**src/rtl/ram8_arbiter_pkg.sv**
```systemverilog
// ==========================================================================
// hack_mem_pkg : shared word type and arbiter state encoding. Rev 1.0
// ==========================================================================
`default_nettype none

package hack_mem_pkg;
    localparam int WORD_W = 16;
    typedef logic [WORD_W-1:0] word_t;
    typedef enum logic [0:0] {ARB_INIT = 1'b0, ARB_RUN = 1'b1} arb_state_t;
endpackage

`default_nettype wire

```
**src/rtl/ram8_arbiter_if.sv**
```systemverilog
// ==========================================================================
// ram8_arbiter_if : two-requester memory bus with shared read data. Rev 1.0
// ==========================================================================
`default_nettype none

interface ram8_arbiter_if #(
    parameter int ADDR_W = 3
);
    import hack_mem_pkg::*;

    logic              req0;
    logic              we0;
    logic [ADDR_W-1:0] addr0;
    word_t             wdata0;
    logic              gnt0;
    logic              rvalid0;
    logic              req1;
    logic              we1;
    logic [ADDR_W-1:0] addr1;
    word_t             wdata1;
    logic              gnt1;
    logic              rvalid1;
    word_t             rdata;
    logic              init_done;

    modport master (
        output req0, we0, addr0, wdata0, req1, we1, addr1, wdata1,
        input  gnt0, rvalid0, gnt1, rvalid1, rdata, init_done
    );

    modport slave (
        input  req0, we0, addr0, wdata0, req1, we1, addr1, wdata1,
        output gnt0, rvalid0, gnt1, rvalid1, rdata, init_done
    );
endinterface

`default_nettype wire

```
**src/rtl/ram8_arbiter_arb_rr2.sv**
```systemverilog
// ==========================================================================
// arb_rr2 : two-way arbiter, round-robin or fixed priority when
// RAM8_ARB_FIXED_PRIORITY_EN is defined. Rev 1.0
// ==========================================================================
`default_nettype none

module arb_rr2 (
    input  wire  clk,
    input  wire  rst_n,
    input  wire  i_en,
    input  wire  i_req0,
    input  wire  i_req1,
    output logic o_gnt0,
    output logic o_gnt1
);
`ifdef RAM8_ARB_FIXED_PRIORITY_EN
    assign o_gnt0 = i_en & i_req0;
    assign o_gnt1 = i_en & i_req1 & ~i_req0;
`else
    // r_ptr names the port that wins the next contention.
    logic r_ptr;

    assign o_gnt0 = i_en & i_req0 & (~i_req1 | ~r_ptr);
    assign o_gnt1 = i_en & i_req1 & (~i_req0 | r_ptr);

    always_ff @(posedge clk or negedge rst_n) begin
        if (!rst_n)      r_ptr <= 1'b0;
        else if (o_gnt0) r_ptr <= 1'b1;
        else if (o_gnt1) r_ptr <= 1'b0;
    end
`endif
endmodule

`default_nettype wire

```
**src/rtl/register16.sv**
```systemverilog
// ==========================================================================
// register16 : 16-bit load-enabled storage word, no reset. Rev 1.0
// ==========================================================================
`default_nettype none

module register16
    import hack_mem_pkg::*;
(
    input  wire   i_clk,
    input  wire   i_load,
    input  word_t i_in,
    output word_t o_out
);
    word_t r_q;

    always_ff @(posedge i_clk) begin
        if (i_load) r_q <= i_in;
    end

    assign o_out = r_q;
endmodule

`default_nettype wire

```
**src/rtl/ram8_arbiter.sv**
```systemverilog
// ==========================================================================
// ram8_arbiter : register16 bank shared by two ports, init sweep after reset.
// Option RAM8_ARB_FIXED_PRIORITY_EN selects fixed priority. Rev 1.0
// ==========================================================================
`default_nettype none

module ram8_arbiter
    import hack_mem_pkg::*;
#(
    parameter int    DEPTH      = 8,
    parameter word_t INIT_VALUE = 16'h0000,
    parameter int    ADDR_W     = $clog2(DEPTH)
) (
    input wire            clock,
    input wire            reset_n,
    ram8_arbiter_if.slave bus
);
    localparam logic [0:0] S_INIT = ARB_INIT;
    localparam logic [0:0] S_RUN  = ARB_RUN;

    logic [0:0]        r_state;
    logic [ADDR_W-1:0] r_cnt;
    word_t             r_rdata;
    logic              r_rvalid0;
    logic              r_rvalid1;

    logic              w_run;
    logic              w_gnt0;
    logic              w_gnt1;
    logic              w_wr;
    logic              w_rd;
    logic [ADDR_W-1:0] w_addr;
    word_t             w_wdata;
    word_t             w_din;
    logic [DEPTH-1:0]  w_load;
    word_t             w_word [DEPTH];

    assign w_run = (r_state == S_RUN);

    arb_rr2 u_arb (
        .clk    (clock),
        .rst_n  (reset_n),
        .i_en   (w_run),
        .i_req0 (bus.req0),
        .i_req1 (bus.req1),
        .o_gnt0 (w_gnt0),
        .o_gnt1 (w_gnt1)
    );

    assign w_addr  = w_gnt1 ? bus.addr1  : bus.addr0;
    assign w_wdata = w_gnt1 ? bus.wdata1 : bus.wdata0;
    assign w_wr    = (w_gnt0 & bus.we0)  | (w_gnt1 & bus.we1);
    assign w_rd    = (w_gnt0 & ~bus.we0) | (w_gnt1 & ~bus.we1);
    assign w_din   = w_run ? w_wdata : INIT_VALUE;

    // During the sweep the counter owns the load enables; afterwards the granted write does.
    generate
        for (genvar gi = 0; gi < DEPTH; gi++) begin : g_word
            assign w_load[gi] = w_run ? (w_wr && (w_addr == ADDR_W'(gi)))
                                      : (r_cnt == ADDR_W'(gi));
            register16 u_reg (
                .i_clk  (clock),
                .i_load (w_load[gi]),
                .i_in   (w_din),
                .o_out  (w_word[gi])
            );
        end
    endgenerate

    always_ff @(posedge clock or negedge reset_n) begin
        if (!reset_n) begin
            r_state <= S_INIT;
            r_cnt   <= '0;
        end else if (r_state == S_INIT) begin
            r_cnt <= r_cnt + 1'b1;
            if (r_cnt == ADDR_W'(DEPTH - 1)) r_state <= S_RUN;
        end
    end

    always_ff @(posedge clock or negedge reset_n) begin
        if (!reset_n) begin
            r_rvalid0 <= 1'b0;
            r_rvalid1 <= 1'b0;
            r_rdata   <= '0;
        end else begin
            r_rvalid0 <= w_gnt0 & ~bus.we0;
            r_rvalid1 <= w_gnt1 & ~bus.we1;
            if (w_rd) r_rdata <= w_word[w_addr];
        end
    end

    assign bus.gnt0      = w_gnt0;
    assign bus.gnt1      = w_gnt1;
    assign bus.rvalid0   = r_rvalid0;
    assign bus.rvalid1   = r_rvalid1;
    assign bus.rdata     = r_rdata;
    assign bus.init_done = w_run;
endmodule

`default_nettype wire
```
**src/flat_wrapper.sv**
```systemverilog
// flat-port wrapper written by rule: the top's interface ports become plain ports
module ram8_arbiter_flat import hack_mem_pkg::*;
#(
    parameter int    DEPTH      = 8,
    parameter word_t INIT_VALUE = 16'h0000,
    parameter int    ADDR_W     = $clog2(DEPTH)
)
  (clock, reset_n, bus_req0, bus_we0, bus_addr0, bus_wdata0, bus_req1, bus_we1, bus_addr1, bus_wdata1, bus_gnt0, bus_rvalid0, bus_gnt1, bus_rvalid1, bus_rdata, bus_init_done);
  ram8_arbiter_if #(.ADDR_W(ADDR_W)) bus_i ();
  input wire clock;
  input wire reset_n;
  input wire logic [$bits(bus_i.req0)-1:0] bus_req0;
  input wire logic [$bits(bus_i.we0)-1:0] bus_we0;
  input wire logic [$bits(bus_i.addr0)-1:0] bus_addr0;
  input wire logic [$bits(bus_i.wdata0)-1:0] bus_wdata0;
  input wire logic [$bits(bus_i.req1)-1:0] bus_req1;
  input wire logic [$bits(bus_i.we1)-1:0] bus_we1;
  input wire logic [$bits(bus_i.addr1)-1:0] bus_addr1;
  input wire logic [$bits(bus_i.wdata1)-1:0] bus_wdata1;
  output wire logic [$bits(bus_i.gnt0)-1:0] bus_gnt0;
  output wire logic [$bits(bus_i.rvalid0)-1:0] bus_rvalid0;
  output wire logic [$bits(bus_i.gnt1)-1:0] bus_gnt1;
  output wire logic [$bits(bus_i.rvalid1)-1:0] bus_rvalid1;
  output wire logic [$bits(bus_i.rdata)-1:0] bus_rdata;
  output wire logic [$bits(bus_i.init_done)-1:0] bus_init_done;
  assign bus_i.req0 = bus_req0;
  assign bus_i.we0 = bus_we0;
  assign bus_i.addr0 = bus_addr0;
  assign bus_i.wdata0 = bus_wdata0;
  assign bus_i.req1 = bus_req1;
  assign bus_i.we1 = bus_we1;
  assign bus_i.addr1 = bus_addr1;
  assign bus_i.wdata1 = bus_wdata1;
  assign bus_gnt0 = bus_i.gnt0;
  assign bus_rvalid0 = bus_i.rvalid0;
  assign bus_gnt1 = bus_i.gnt1;
  assign bus_rvalid1 = bus_i.rvalid1;
  assign bus_rdata = bus_i.rdata;
  assign bus_init_done = bus_i.init_done;
  ram8_arbiter #(.DEPTH(DEPTH), .INIT_VALUE(INIT_VALUE), .ADDR_W(ADDR_W)) u_core (.clock(clock), .reset_n(reset_n), .bus(bus_i));
endmodule
```
**config.mk**
```make
export PLATFORM = ihp-sg13g2
export DESIGN_NAME = ram8_arbiter_flat
export DESIGN_NICKNAME = d
export VERILOG_FILES = /design/src/rtl/ram8_arbiter_pkg.sv /design/src/rtl/ram8_arbiter_if.sv /design/src/rtl/ram8_arbiter_arb_rr2.sv /design/src/rtl/register16.sv /design/src/rtl/ram8_arbiter.sv /design/src/flat_wrapper.sv
export SDC_FILE = /design/constraint.sdc
export NUM_CORES = 1
export LEC_CHECK = 0
export BUFFER_PORTS_ARGS = -buffer_cell sg13g2_buf_2
export CAP_MARGIN = 5
export CORE_MARGIN = 25
export CORE_UTILIZATION = 35
export DETAILED_ROUTE_END_ITERATION = 8
export SLEW_MARGIN = 20
export SYNTH_ARGS = -nofsm -noshare
export SYNTH_HDL_FRONTEND = slang
export SYNTH_HIERARCHICAL = 1
export SYNTH_SLANG_ARGS = --single-unit
```
**constraint.sdc**
```tcl
create_clock -name clock -period 1.46 [get_ports clock]
set_input_delay 0.219 -clock clock [delete_from_list [all_inputs] [get_ports clock]]
set_output_delay 0.219 -clock clock [all_outputs]
set_load 0.05 [all_outputs]
```
; ---- After elaboration in Yosys (flattened, before gate mapping)
; Cells that the tools add are included.
[op_classes]
mul = 0
shifts = 0
bitwise = 18
n_eq_ne = 14
addsub = 1
mux = 18
n_lt_le_gt_ge = 1
div_mod_pow = 0
n_reduce_logical = 11
[ops]
columns = operator, n
row1 = 16-bit two-way mux, 4
row2 = 16-bit binary-select mux with 3-bit select, 1
row3 = "3-bit equality test, second input constant", 8
row4 = "3-bit by 2-bit equality test with 1-bit output, second input constant", 4
row5 = 1-bit two-way mux, 12
row6 = 1-bit bitwise AND, 8
row7 = 1-bit logical AND, 8
row8 = "3-bit by 1-bit equality test with 1-bit output, second input constant", 2
row9 = 3-bit zero test, 2
row10 = 1-bit NOT, 5
row11 = "4-bit greater-or-equal comparator, second input constant", 1
row12 = 3-bit NOT with 4-bit output, 1
row13 = 1-bit OR, 4
row14 = "3-bit by 1-bit adder with 3-bit output, second input constant", 1
row15 = 3-bit two-way mux, 1
row16 = 2-bit nonzero test, 1
[totals]
output_inout_bits = 21
wordCells = 77
memories = 0
latch_bits = 0
romBits = 0
ramBits = 0
register_bits = 151

; ---- Longest topological paths before layout
; Gate-level depths: netlist of run 1.
[logic_depth]
ltp_word = 8
depth_mapped = 12

; ---- Cells and area by module
; Netlist of run 1, hierarchy kept.
[modules_own_cells]
columns = module, cells_each, n_inst, area_per_inst_um2, seq_area_each_um2
row1 = register16, 35, 8, 1183.0, 783.8
row2 = ram8_arbiter, 278, 1, 4052.7, 1077.8
row3 = arb_rr2, 8, 1, 112.5, 49.0

; ---- Least setup slack after synthesis of run 1
; Ideal clock, no wire load.
[synth_path]
path_kind = register -> register
start = register u_core.r_state, in the netlist u_core/bus.init_done
end = register u_core.g_word[6].u_reg.r_q[4]
setup_slack_ns = -0.699
t_required_ns = 1.338
setup_ns = 0.122
path_stages_with_launch = 13
synth_period_minus_slack_ns = 2.159
path_buffers = 5
arrival_ns = 2.037
cell_sequence = dfrbpq_1 > nand2_1 > a21oi_1 > buf_8 > nand3b_1 > o21ai_1 > buf_4 > buf_8 > inv_1 > o21ai_1 > buf_16 > buf_16 > mux2_1
[synth_between]
elab_chain_cells = 6
elab_cells_between_ends = 13
cone_classes = 1 x eq/ne / 4 x mux / 7 x bitwise / 1 x reduce/logical
[synth_rtl]
columns = item, line_no
row1 = "start, declared", ram8_arbiter.sv:21  ; logic [0:0] r_state;
row2 = "start signal, assigned", ram8_arbiter.sv:72  ; r_state <= S_INIT;
row3 = "start signal, assigned", ram8_arbiter.sv:76  ; if (r_cnt == ADDR_W'(DEPTH - 1)) r_state <= S_RUN;
row4 = 1-bit bitwise AND (*) (2 in a row), ram8_arbiter_arb_rr2.sv:24  ; assign o_gnt1 = i_en & i_req1 & (~i_req0 | r_ptr);
row5 = via bus_gnt1, flat_wrapper.sv:22  ; output wire logic [$bits(bus_i.gnt1)-1:0] bus_gnt1;
row6 = 3-bit two-way mux or 1-bit bitwise AND (tied branches), "ram8_arbiter.sv:50, ram8_arbiter.sv:52"
row7 = 3-bit equality test or 1-bit OR (tied branches), "ram8_arbiter.sv:59, ram8_arbiter.sv:52"
row8 = 1-bit logical AND (*), ram8_arbiter.sv:59  ; assign w_load[gi] = w_run ? (w_wr && (w_addr == ADDR_W'(gi)))
row9 = 1-bit two-way mux (*), ram8_arbiter.sv:59
row10 = via u_core.w_load[6], ram8_arbiter.sv:35  ; logic [DEPTH-1:0] w_load;
row11 = "end signal, assigned", register16.sv:17  ; if (i_load) r_q <= i_in;
row12 = "end, declared", register16.sv:14  ; word_t r_q;
; The timed path passes the listed nets; every way through them passes the cells marked *.
; A chain may end at the register's enable or synchronous reset.

; ---- Worst setup path in the final report of run 1
[layout_path]
start = register u_core.r_state, in the netlist u_core/bus.init_done
end = register u_core.g_word[3].u_reg.r_q[2]
[layout_between]
elab_chain_cells = 6
elab_cells_between_ends = 13
cone_classes = 1 x eq/ne / 4 x mux / 7 x bitwise / 1 x reduce/logical
[layout_rtl]
columns = item, line_no
row1 = 1-bit bitwise AND (on tied branches) (2 in a row), "ram8_arbiter_arb_rr2.sv:24, ram8_arbiter_arb_rr2.sv:23"
row2 = 3-bit two-way mux or 1-bit bitwise AND (tied branches), "ram8_arbiter.sv:50, ram8_arbiter.sv:52"
row3 = 3-bit by 2-bit equality test with 1-bit output or 1-bit OR (tied branches), "ram8_arbiter.sv:59, ram8_arbiter.sv:52"
row4 = 1-bit logical AND, ram8_arbiter.sv:59
row5 = 1-bit two-way mux (*), ram8_arbiter.sv:59
row6 = via u_core.w_load[3], ram8_arbiter.sv:35
row7 = "end signal, assigned", register16.sv:17
row8 = "end, declared", register16.sv:14
; Marked as above.

==> results.txt, run 1 <==
- Buffers from clock root to sink, at most: 3
* Count of buffering cells on the critical path with inverters included: 3
* Clock tree skew after final layout: 15.91 ps
* Final weighted congestion in routability-driven placement: just over 0.5
- Final hold viol count: 0
* Dominant register cell in the synthesized netlist: sg13g2_dfrbpq_1
- For this block, the routed nets add up to 26400 µm of wire.
* Final setup margin: -6.639 ps
- The flow inserted 0 tap cells.
* Final count of pins violating max slew: 0
- In the final layout, the share of cells above drive strength 1 is 0.2842.
- First-pass GRT wire length: slightly below 40000 µm
- ANT nets after route: 0
- Counting the buffers created by CTS gives 49.
* Cell count of the worst reg-to-reg path: 10
* WP data arrival: about 1700 ps
- Family with the most delay on the worst path: buffers and inverters
* Number of clock sinks: 151
* Length of routed wiring on Metal2: approximately 14000 µm
- The initial antenna violation count came to 0.
- Leakage power: 1458 nW
- Synthesis produced a netlist whose cell count is 566.
- After clock tree synthesis, the clock-pin slew on the worst setup and hold paths is approximately 30 ps.
- Vias after detailed routing: 5009
- Initial core utilization: 0.3593
- In this run the power density over the cells is 900.4 mW/mm².
* Part of the Yosys area used for sequential elements: 0.5428
* Length of routed Metal3 wiring: 12050 µm
- DRC: 0
- In this run the worst path has a maximum fanout of 5.
* Slowest CP cell: sg13g2_buf_4
* Status: finished, violations left
* Instance count on the critical path: 10
- In the global route stage, overall resource usage came out at 0.05759.
- The worst setup path is launched from a register.
- For the worst-skew pair, the clock arrives at the later sink with an insertion delay of 380 ps.
- Post-synthesis cell area: 0.01363 mm²
- Stage delay of the slowest cell on the critical path: 220 ps
- TritonCTS built the clock tree.
* Ports: 65
* DIE WIDTH: 247.4 µm
- Setup violations remaining at the end of the flow were counted as 3.
* Placed cell areas: 0.01485 mm²
- After legalization and detailed placement, the total HPWL measured approximately 19000 µm.
* Core ar.: 0.03794 mm²
- Number of nets in the layout: 899
- At the pin with the least slew margin, the transition time is 350.9 ps.
- Setup repair after global routing could not meet its margin everywhere.
* Number of vias per cell after detailed routing: approximately 5.8
- Dividing the final minimum period by the clock period gives 1.005.
- After synthesis, the netlist uses 29 different library cells.
- The number of antenna diodes in the final layout is 0.
- The most common cell in the synthesized netlist is sg13g2_dfrbpq_1.
* Total global routing overflow: 0
- At the worst endpoint, the required time is 1720 ps.
- After layout, the minimum clock period comes to approximately 1500 ps.
* Depth of the CTS H-tree: 5
- Post-Syn Area per Cell: 24.08 µm²
- After synthesis, the cell types taking the most area are sg13g2_dfrbpq_1, sg13g2_mux2_1, sg13g2_mux2_2.
* Port Buffer Count: 64
- CTS placed an instance of sg13g2_buf_8 at the clock tree root.
- Failing checks: max-fanout violations, negative setup slack
- Maximum number of pins on one net before global-route repair: 17
* Utilization of the core after routing: 0.4406
* Max-fanout violation count: 1
- Critical Path Sink Type: register
* Commonest cells in the synthesized netlist: sg13g2_dfrbpq_1, sg13g2_mux2_1, sg13g2_a22oi_1
- The synthesized design spends more area on one cell type than any other, namely sg13g2_dfrbpq_1.
* Die Outline Area: 0.06118 mm²
- Number of storage elements in the synthesis netlist: roughly 150
* Synth top area share: 0.5428
- Maximum vdd drop: 11.15 mV
- The tool flagged a number of max-cap violations equal to 0.
- Detailed router's first-iteration violation count: 262
- After detailed routing, the average wire length per cell comes to 30.62 µm.
- In the detailed route, the total length drawn on Metal4 is 251 µm.
- Signed area change from the synthesized netlist to the final layout: 22.61%
* Fillers: 2203
- The critical path in this run is classified as reg -> reg.
* Fin area: 0.01671 mm²
* Ys Warns: 13
* Cells traversed along the worst timing path: nand2_2 > a21oi_2 > buf_2 > o21ai_1 > buf_1 > nor2_2 > nand2_2 > o21ai_1 > buf_4 > mux2_2
- DRT Pass-1 Iters: 4
* Maximum operating frequency: 681.8 MHz
- The via count of the first global-routing pass came to 5455.
- Vertical die dimension: 247.4 µm
* Standard-cell rows: 51
* Slew margin rel.: 0.8601
* Hold WC Path Type: in -> async
==> worst reg2reg max path, stage by stage, from the launching register on <==
cell and delay (ps):
sg13g2_dfrbpq_2 200, sg13g2_nand2_2 50, sg13g2_a21oi_2 100, sg13g2_buf_2 110, sg13g2_o21ai_1 90, sg13g2_buf_1 90, sg13g2_nor2_2 110, sg13g2_nand2_2 60
sg13g2_o21ai_1 140, sg13g2_buf_4 220, sg13g2_mux2_2 190
==> registers in the layout (all words and copies together), names as in the netlist <==
name                       cells
u_core/g_word.u_reg/o_out    128
u_core/bus.rdata              16
u_core/r_cnt                   3
u_core/u_arb/r_ptr             1
u_core/bus.rvalid1             1
u_core/bus.rvalid0             1
u_core/bus.init_done           1
==> through the flow <==
| step | worst slack (ps) | instances | setup TNS (ps) | total power, mW | hold WS, ps |
|---|---|---|---|---|---|
| after CTS | -7.616 | 855 | -11.51 | 15.08 | 39.95 |
| after detailed placement | -216.2 | 795 | -8030 | 10.35 | 309.6 |
| after global placement | -196.4 | 795 | -6434 | 10.29 | 298.3 |
| final | -6.639 | 862 | -10.25 | 15.05 | 49.06 |
| after floorplan | -312.8 | 686 | -30720 | 9.769 | 271.9 |
| after global routing | -58.99 | 862 | -1206 | 15.61 | 35.63 |
==> cells by family (layout without fill, tap and decap cells) <==
| kind of cell | after synthesis | after routing | share of synthesized area |
|---|---|---|---|
| flip-flops | 151 | 151 | 0.5428 |
| multiplexers | 146 | 146 | 0.2008 |
| AND/OR/NAND/NOR | 115 | 115 | 0.08028 |
| AO/OA/AOI/OAI | 88 | 88 | 0.06918 |
| buffers and inverters | 55 | 231 | 0.09958 |
| other | 8 | 128 | 0.004260 |
| XOR/XNOR | 3 | 3 | 0.003195 |
==> layout by cell type, fill, tap and decap left out, types with 2 or more instances in the layout <==
master / count
sg13g2_dfrbpq_1: 150
sg13g2_nor3_1: 2
sg13g2_a21oi_1: 3
sg13g2_nand2b_2: 2
sg13g2_xnor2_1: 3
sg13g2_nor2_1: 4
sg13g2_buf_4: 14
sg13g2_a21oi_2: 2
sg13g2_inv_1: 15
sg13g2_o21ai_1: 11
sg13g2_inv_4: 2
sg13g2_tiehi: 128
sg13g2_a221oi_1: 3
sg13g2_inv_2: 4
sg13g2_buf_8: 56
sg13g2_and3_1: 16
sg13g2_buf_2: 91
sg13g2_and2_1: 17
sg13g2_a21o_1: 2
sg13g2_a22oi_1: 66
sg13g2_mux2_2: 49
sg13g2_mux2_1: 97
sg13g2_or2_1: 15
sg13g2_nand3_1: 35
sg13g2_nand2_2: 3
sg13g2_nand2b_1: 5
sg13g2_nor2b_1: 7
sg13g2_nand2_1: 5
sg13g2_buf_16: 18
sg13g2_buf_1: 30
==> final cells by class <==
class	count	area (µm²)	share of cell area
clock buffer	49	1504	0.08999
sequential	151	7399	0.4427
tie	128	929.0	0.05558
multi-input combinational	352	4854	0.2904
inverter	12	83.46	0.004993
clock inverter	9	48.99	0.002931
timing repair buffer	161	1896	0.1134
==> repair_timing <==
action,4_1_cts,5_1_grt
gates resized for setup,2,29
setup endpoints to repair,25,96
pin swaps,1,8
endpoints found under the hold margin,1,0
hold buffers,1,0
setup buffers,1,7
cloned,0,0
==> where the power goes <==
group          internal, mW  switching [mW]
Clock                  3.26            1.42
Sequential             7.67           0.546
Combinational          1.26           0.893
Total                  12.2            2.86
==> metal layers <==
metal | part of all wire | vias to the layer above | GRT usage
Metal1 | - | 2629 | -
Metal2 | 0.53 | 2331 | 0.1363
Metal3 | 0.46 | 49 | 0.09777
Metal4 | 0.0095 | 0 | 0
Metal5 | 0 | - | 0
==> path summary, 6_finish.rpt <==
check                                           from                               to  slack [ps]
worst max-delay path            u_core/bus.init_done  u_core/g_word[3].u_reg/o_out[2]          -7
worst min-delay path                         reset_n               u_core/bus.rvalid0          50
worst max register to register  u_core/bus.init_done  u_core/g_word[3].u_reg/o_out[2]          -7
worst min register to register    u_core/u_arb/r_ptr               u_core/u_arb/r_ptr         300
max in group asynchronous                    reset_n              u_core/bus.rdata[0]        1000
min in group clock                           bus_we0               u_core/bus.rvalid0          70
Note: power is estimated with default switching activity, not from simulation.
==> run 2: changes to the inputs <==
--- a/config.mk
+++ b/config.mk
@@ -5,6 +5,7 @@
 export SDC_FILE = /design/constraint.sdc
 export NUM_CORES = 1
 export LEC_CHECK = 0
+export ABC_AREA = 1
 export BUFFER_PORTS_ARGS = -buffer_cell sg13g2_buf_2
 export CAP_MARGIN = 5
 export CORE_MARGIN = 25
==> results.txt, run 2 <==
- Status: finished, violations left
- Failing checks: max-fanout violations, negative setup slack
* Stage delay of the slowest cell on the critical path: 190 ps (-30 ps)
* Most common library cell in the layout ignoring fill and taps: sg13g2_nand2_2
- Most frequent CP cell: sg13g2_nand2_2
* Final weighted congestion in routability-driven placement: 0.4678 (-9.2%)
* Ys Warns: 13 (unchanged)
* Maximum vdd drop: 14.15 mV (+27%)
- Depth of the CTS H-tree: 5 (unchanged)
- The vertical extent of the die was 261.6 µm (+5.8%).
- Routed WL per cell: 25.77 µm (-16%)
- On the critical path, the stage with the largest delay is an instance of sg13g2_dfrbpq_2.
- Number of clock sinks: 151 (unchanged)
* Post-Syn Area per Cell: 15.65 µm² (-35%)
- Buffers from clock root to sink, at most: 3 (unchanged)
- Sorting the synthesized cells by how often they occur yields sg13g2_nand2_1, sg13g2_nand2_2, sg13g2_dfrbpq_1.
* Final count of pins violating max slew: 0 (unchanged)
- All-layer global routing usage: 0.06812 (+0.01053)
* Commonest cells after routing, fill and taps aside: sg13g2_nand2_2, sg13g2_nand2_1, sg13g2_dfrbpq_1
- The synthesized area was 0.01568 mm² (+15%).
* DRC: 0 (unchanged)
- Maximum number of pins on one net before global-route repair: 17 (unchanged)
- The number of instances in the synthesized netlist is 1002 (+77%).
- Internal reg-to-reg setup slack: -20 ps (about the same)
- The number of inserted diodes is 0 (unchanged).
* Top-count cell post-synth: sg13g2_nand2_1
- The most used flip-flop cell after synthesis is sg13g2_dfrbpq_1.
- The HPWL reported at the end of detailed placement came to 26650 µm (+39%).
- Minimum period implied by the final worst setup slack: 1478 ps (+11.29 ps)
- The max-fanout violation count was 1 (unchanged).
* First-pass GRT wire length: 52990 µm (+33%)
* Hold WC Path Type: in -> reg
- The via density per instance is 5.232 (-10%).
- The total CTS buffers was 49 (unchanged).
- The core area was 0.04381 mm² (+15%).
- Critical register-to-register path endpoint: u_core/bus.rdata[2]
* CTS tree: done
* ANT nets after route: 0 (unchanged)
* Worst EP required: 1710 ps (about the same)
* Number of cells on the worst hold path: 3
- Count of buffering cells on the critical path with inverters included: 5 (+2)
- Ranked by total cell area, the synthesized netlist is headed by sg13g2_dfrbpq_1, sg13g2_nand2_1, sg13g2_nand2_2.
- The width of the die is 261.6 µm (+5.8%).
* Transition at the pin with the smallest max-transition slack: 233.1 ps (-117.8 ps)
* Critical Path Sink Type: register
* WP data arrival: 1720 ps (about the same)
- The critical path in this run is classified as reg -> reg.
- Maximum operating frequency: 676.6 MHz (-0.76%)
- Port Buffer Count: 64 (unchanged)
* Part of the Yosys area used for sequential elements: 0.4719 (-0.07088)
* Family with the most delay on the worst path: simple AND/OR/NAND/NOR gates
- Cells traversed along the worst timing path: nand2_2 > a21oi_2 > buf_2 > inv_4 > nand2_2 > nand2_2 > nor2_2 > buf_8 > buf_8 > buf_1 > a21oi_2 > nand2_1 > nand3_1 > nand2_1
- The register clock-pin slew on the reported worst setup and hold paths was 30 ps (about the same).
* DRT Pass-1 Iters: 4 (unchanged)
* Initial core utilization: 0.3578 (-0.001464)
- The max-capacitance violation count came to 0 (unchanged).
- Clock latency at the later pin of the worst-skew pair: 370 ps (about the same)
- The tree is rooted in a sg13g2_buf_8.
* Unrepaired setup endpoints after global routing: yes
* Vias in the first global route: 7434 (+36%)
* Cell type contributing the most total cell area after synthesis: sg13g2_dfrbpq_1
- The number of cells on the worst reg-to-reg path is 14 (+4).
- The final count of negative-setup-slack endpoints is 6 (+3).
- The peak fanout along the critical path was 7 (+2).
- Die Outline Area: 0.06845 mm² (+12%)
- Total global routing overflow: 0 (unchanged)
- Flip-flop count of the largest register, all copies and words added: 128 (unchanged)
* Hold endpoint: u_core/bus.rvalid0
- Slew margin rel.: 0.9071 (+0.04700)
- Number of storage elements in the synthesis netlist: 151 (unchanged)
- Final setup margin: -17.93 ps (-11.29 ps)
- The startpoint identified for the worst register-to-register timing path is u_core/bus.init_done.
- The area growth from synthesis to layout is 36.42%.
- Leakage power: 1590 nW (+9.0%)
* Post-Route Hold Slack: 61.47 ps (+12.41 ps)
- The number of library cell types mapped by synthesis was 23 (-21%).
* Hold path startpoint: bus_we0
* Detailed router's first-iteration violation count: 352 (+34%)
- Ports: 65 (unchanged)
- The tap cell instance count came to 0 (unchanged).
- The number of rows in the core area was 55 (+7.8%).
* Power per unit of standard cell area: 765.8 mW/mm² (-15%)
- Launching element type of the critical path: register
- Vias after detailed routing: 7246 (+45%)
* Antenna violations before repair: 0 (unchanged)
* Final hold viol count: 0 (unchanged)
- Clock tree skew after final layout: 10.44 ps (-5.466 ps)
- Fin crit share: 1.012 (+0.007733)
* Number of nets in the layout: 1421 (+58%)
* Proportion of layout cells with a drive suffix above 1: 0.4166 (+0.1324)
* Worst setup timing slack at the placement stage: -195.4 ps (+20.86 ps)
- The total detailed-routing wirelength came to 35690 µm (+35%).
- Synth top area share: 0.4719 (-0.07088)
==> run 2: worst max-delay path by stage <==
stage / startpoint / to / depth (start not counted)
after floorplan: u_core/bus.init_done / u_core/g_word[3].u_reg/o_out[10] / 14
after global placement: bus_req1 / u_core/bus.rdata[5] / 14
after detailed placement: bus_req1 / u_core/bus.rdata[5] / 14
after CTS: u_core/bus.init_done / u_core/g_word[5].u_reg/o_out[13] / 14
after global routing: u_core/bus.init_done / u_core/g_word[0].u_reg/o_out[13] / 14
final: u_core/bus.init_done / u_core/bus.rdata[2] / 14
==> run 2: metal layers <==
layer / GRT usage / wire length, µm
Metal2: 0.1697 / 19570
Metal3: 0.1088 / 15090
Metal4: 0.0001886 / 1016
Metal5: 0 / 9
==> run 2: final cells by class <==
| cell class | count | area, µm² |
|---|---|---|
| tie | 128 | 929.0 |
| clock inverter | 9 | 48.99 |
| sequential | 151 | 7399 |
| fill | 2529 | 22420 |
| inverter | 41 | 480.8 |
| multi-input combinational | 752 | 7073 |
| timing repair buffer | 254 | 3945 |
| clock buffer | 50 | 1511 |
==> run 2: metrics by stage <==
| step | utilization | total power [mW] | area (µm²) | std cells | TNS, ps |
|---|---|---|---|---|---|
| detailed placement | 0.4236 | 11.33 | 18560 | 1292 | -14440 |
| global route | 0.4882 | 17.01 | 21390 | 1385 | -7228 |
| global placement | 0.4236 | 11.24 | 18560 | 1292 | -11560 |
| finish | 0.4882 | 16.38 | 21390 | 1385 | -44.24 |
| floorplan | - | 10.39 | 16960 | 1122 | -34920 |
| CTS | 0.4620 | 16.13 | 20240 | 1362 | -109.6 |
==> run 2: tightest hold or removal path, delay by kind of cell <==
| family | cells | cell delay (ps) |
|---|---|---|
| AND/OR/NAND/NOR | 1 | 70 |
| buffers and inverters | 2 | 100 |
==> run 2: timing repair <==
action                                  CTS  global route
pin swaps                                 5            16
gates resized for setup                   4           153
setup buffers                            12            26
hold buffers                              1             0
hold endpoints to repair                  1             0
endpoints found under the setup margin   87           144
==> run 2: kinds of logic (layout without fill, tap and decap cells) <==
kind of cell	after synthesis	after routing	synth area share
and+or+nand+nor	673	673	0.3659
buffers and inverters	91	354	0.1081
xor gates and xnor gates	1	1	0.0009259
DFF	151	151	0.4719
other	8	128	0.003704
AOI/OAI and AO/OA	78	78	0.04954
==> run 2: power by group <==
| group | internal, mW | switching (mW) | total, mW |
|---|---|---|---|
| logic | 1.61 | 1.60 | 3.21 |
| clock network | 3.27 | 1.48 | 4.76 |
| registers | 7.71 | 0.703 | 8.41 |
==> run 3: changes to the inputs <==
--- a/config.mk
+++ b/config.mk
@@ -11,6 +11,7 @@
 export CORE_MARGIN = 25
 export CORE_UTILIZATION = 35
 export DETAILED_ROUTE_END_ITERATION = 8
+export GPL_TIMING_DRIVEN = 0
 export SLEW_MARGIN = 20
 export SYNTH_ARGS = -nofsm -noshare
 export SYNTH_HDL_FRONTEND = slang
==> results.txt, run 3 (synthesized netlist as in run 2, its figures left out) <==
* Vias in the first global route: 7978 (+7.3%)
* Cell count of the worst reg-to-reg path: 20 (+6)
- Number of vias per cell after detailed routing: 5.524 (+5.6%)
- Most frequent CP cell: sg13g2_buf_16
- The internal power is 12.93 mW (+2.7%).
- The max-fanout violation count came to 1 (unchanged).
- Net switching fraction of the power: 0.2388 (+0.007753)
- The startpoint identified for the worst hold timing path is bus_req0.
* Core ar.: 0.04381 mm² (unchanged)
- TritonCTS built the clock tree.
- The peak fanout along the critical path came to 8 (+1).
- Vias after detailed routing: 7816 (+7.9%)
- DIE WIDTH: 261.6 µm (unchanged)
* Failing checks: max-fanout violations, negative setup slack
* Total global routing overflow: 0 (unchanged)
* Combinational Power Share: 0.224 (+0.028)
- The initial antenna violation count is 0 (unchanged).
- The Metal4 layer wire length in the routed design came to 2545 µm (+150%).
- The number of buffers on the longest clock path was 3 (unchanged).
* Clock tree skew after final layout: 5.339 ps (-5.104 ps)
- The flow ran to the end, but the final reports show violations.
- The cell total after placement came to 1233 (-4.6%).
* Slowest CP cell: sg13g2_dfrbpq_2
- Number of well taps: 0 (unchanged)
- The max-capacitance violation count is 0 (unchanged).
* Proportion of layout cells with a drive suffix above 1: 0.4989 (+0.08233)
- Launching element type of the critical path: register
* Dpl hpwl: 29690 µm (+11%)
- The remaining number of nets flagged by the antenna check after routing is 0 (unchanged).
- The peak ir drop on the vdd network is 7.797 mV (-45%).
* Family with the most delay on the worst path: buffers and inverters
* Detailed Route WL: 43350 µm (+21%)
- The setup slack after placement was -1374 ps (-1179 ps).
* Slew margin rel.: 0.8474 (-0.05961)
- Power per unit of standard cell area: 716.0 mW/mm² (-6.5%)
- The number of inserted diodes came to 0 (unchanged).
* Stage delay of the slowest cell on the critical path: 190 ps (about the same)
* Flip-flop count of the largest register, all copies and words added: 128 (unchanged)
* Category of the critical setup timing path: reg -> reg
- The register clock-pin slew on the reported worst setup and hold paths was 30 ps (about the same).
- The final routed DRC violation total is 0 (unchanged).
* CTS root buffer: sg13g2_buf_8
- The post-detailed-placement cell area is 0.01788 mm² (-3.7%).
* Power share of the clock group: 0.282 (-0.008)
- The I/O pin count was 65 (unchanged).
* Metal3 track utilization from global routing: 0.1217 (+0.01298)
- The CTS H-tree depth was 5 (unchanged).
- Final setup margin: -383.2 ps (-365.3 ps)
- Routed WL per cell: 30.64 µm (+19%)
- The worst setup path is captured at a register.
* DRT Pass-1 Iters: 4 (unchanged)
- Leakage power: 1529 nW (-3.8%)
- Length of routed wiring on Metal2: 23660 µm (+21%)
- First-pass GRT wire length: 62920 µm (+19%)
- Hold WC Path Type: in -> reg
* Count of buffering cells on the critical path with inverters included: 11 (+6)
- The total negative slack for setup checks is -42940 ps (-42890 ps).
- WP data arrival: 2100 ps (+380 ps)
- Initial core utilization: 0.3578 (unchanged)
- The final number of max-transition violations came to 0 (unchanged).
- Final setup violation count: 145 (+139)
- Maximum operating frequency: 542.5 MHz (-20%)
- The number of clock sinks seen by CTS came to 151 (unchanged).
- The total of buffers placed on input and output ports is 64 (unchanged).
- Post-Layout Cell Count: 1415 (+2.2%)
- The largest net degree at the start of global routing was 17 (unchanged).
- Number of cells on the worst hold path: 3 (unchanged)
* Vertical die dimension: 261.6 µm (unchanged)
- Transition at the pin with the smallest max-transition slack: 382.5 ps (+149.5 ps)
- Final hold viol count: 0 (unchanged)
- The path with the worst hold slack has its endpoint at u_core/u_arb/r_ptr.
- The final critical delay including setup and external delays came to 1843 ps (+365.3 ps).
- The net switching power was 4.057 mW (+7.2%).
* Global-route Metal2 utilization: 0.2127 (+0.04295)
- Worst EP required: 1720 ps (about the same)
- Setup repair after global routing could not meet its margin everywhere.
- The area growth from synthesis to layout is 51.35%.
* Clock buffers created by TritonCTS: 49 (unchanged)
- Clock latency at the later pin of the worst-skew pair: 380 ps (about the same)
- Walking the worst path, the cells encountered are nand2_2 > a21oi_2 > buf_8 > buf_16 > buf_16 > nor2_2 > nand2b_1 > buf_8 > buf_16 > buf_16 > buf_16 > nor2_2 > nand2_2 > o21ai_1 > buf_16 > inv_16 > buf_16 > buf_16 > nand2_2 > nand2_2.
- Fin area: 0.02373 mm² (+11%)
* Number of nets in the layout: 1452 (+2.2%)
* Utilization of the core after routing: 0.5416 (+0.05343)
* Commonest cells after routing, fill and taps aside: sg13g2_nand2_2, sg13g2_nand2_1, sg13g2_dfrbpq_1
- The number of rows in the core area came to 55 (unchanged).
- Detailed router's first-iteration violation count: 458 (+30%)
* Sequential share of power: 0.494 (-0.020)
- Final weighted congestion in routability-driven placement: 0.4669 (-0.19%)
* Peak-usage layer in the global routing report: Metal2
- The worst-case register-to-register setup slack was -380 ps (-370 ps).
- The number of inserted filler cells in the final layout was 2259 (-11%).
- Length of routed Metal3 wiring: 17140 µm (+14%)
- The share of the clock period used by the worst path was 1.262 (+0.2502).
- The library cell used most frequently in the layout, excluding fill and tap cells, is sg13g2_nand2_2.
- The global-route usage over all layers came to 0.08409 (+0.01597).
* Metal4 capacity usage during global routing: 0.01295 (+0.01276)
- The area of the die was 0.06845 mm² (unchanged).
- Critical register-to-register path endpoint: u_core/g_word[5].u_reg/o_out[14]
- The startpoint identified for the worst register-to-register timing path is u_core/bus.init_done.
==> run 3: cell count changes in the layout (fill, tap and decap cells not counted), sizes merged <==
cell,previous run,this run
buf,303,333
==> run 3: repair_timing <==
item | in CTS | in global routing
pin swaps | 45 | 46
cloned | 0 | 0
hold endpoints to repair | 1 | 0
gates resized for setup | 344 | 114
hold buffers | 1 | 0
setup endpoints to repair | 144 | 147
setup buffers | 126 | 16
==> run 3: layer usage <==
layer	part of all wire	vias to the layer above
Metal5	0	-
Metal4	0.059	0
Metal3	0.40	228
Metal2	0.55	3661
Metal1	-	3927
==> run 3: worst reg2reg max path: cells and delay by family, from the launching register on <==
family	cells	stage delay, ps
buffers and inverters	11	900
AND/OR/NAND/NOR	7	430
AO/OA/AOI/OAI	2	200
flip-flops	1	190
==> run 3: worst max-delay path by stage <==
stage / slack (ps) / start / depth (start not counted) / endpoint
2_1_floorplan: -310 / u_core/bus.init_done / 14 / u_core/g_word[3].u_reg/o_out[10]
3_3_place_gp: -460 / bus_req1 / 9 / u_core/g_word[6].u_reg/o_out[5]
3_5_place_dp: -1370 / bus_req1 / 20 / u_core/g_word[0].u_reg/o_out[12]
4_1_cts: -370 / u_core/bus.init_done / 20 / u_core/g_word[5].u_reg/o_out[4]
5_1_grt: -470 / u_core/bus.init_done / 20 / u_core/g_word[3].u_reg/o_out[5]
6_report: -380 / u_core/bus.init_done / 20 / u_core/g_word[5].u_reg/o_out[14]
==> run 3: stage by stage <==
stage	hold WS [ps]	power (mW)
floorplan	261.8	10.39
global placement	272.4	11.08
detailed placement	274.6	11.24
CTS	4.610	16.71
global route	22.20	17.60
finish	38.74	16.99
==> run 3: final cells by class <==
class,instances,area [µm²],share of cell area
plain buffers,50,1613,0.06798
flip-flops and latches,151,7401,0.3119
multi-input cells,752,7448,0.3139
clock inverters,9,48.99,0.002065
clock buffers,49,1504,0.06339
tie cells,128,929.0,0.03915
repair buffers,235,4286,0.1806
inverters,41,497.1,0.02095
==> run 3: power groups by stage <==
stage | combinational [mW] | clock (mW) | sequential, mW
2_1_floorplan | 1.93 | 0 | 8.45
3_3_place_gp | 2.73 | 0 | 8.35
3_5_place_dp | 2.86 | 0 | 8.38
4_1_cts | 3.54 | 4.80 | 8.37
5_1_grt | 4.08 | 5.01 | 8.51
6_report | 3.80 | 4.79 | 8.40
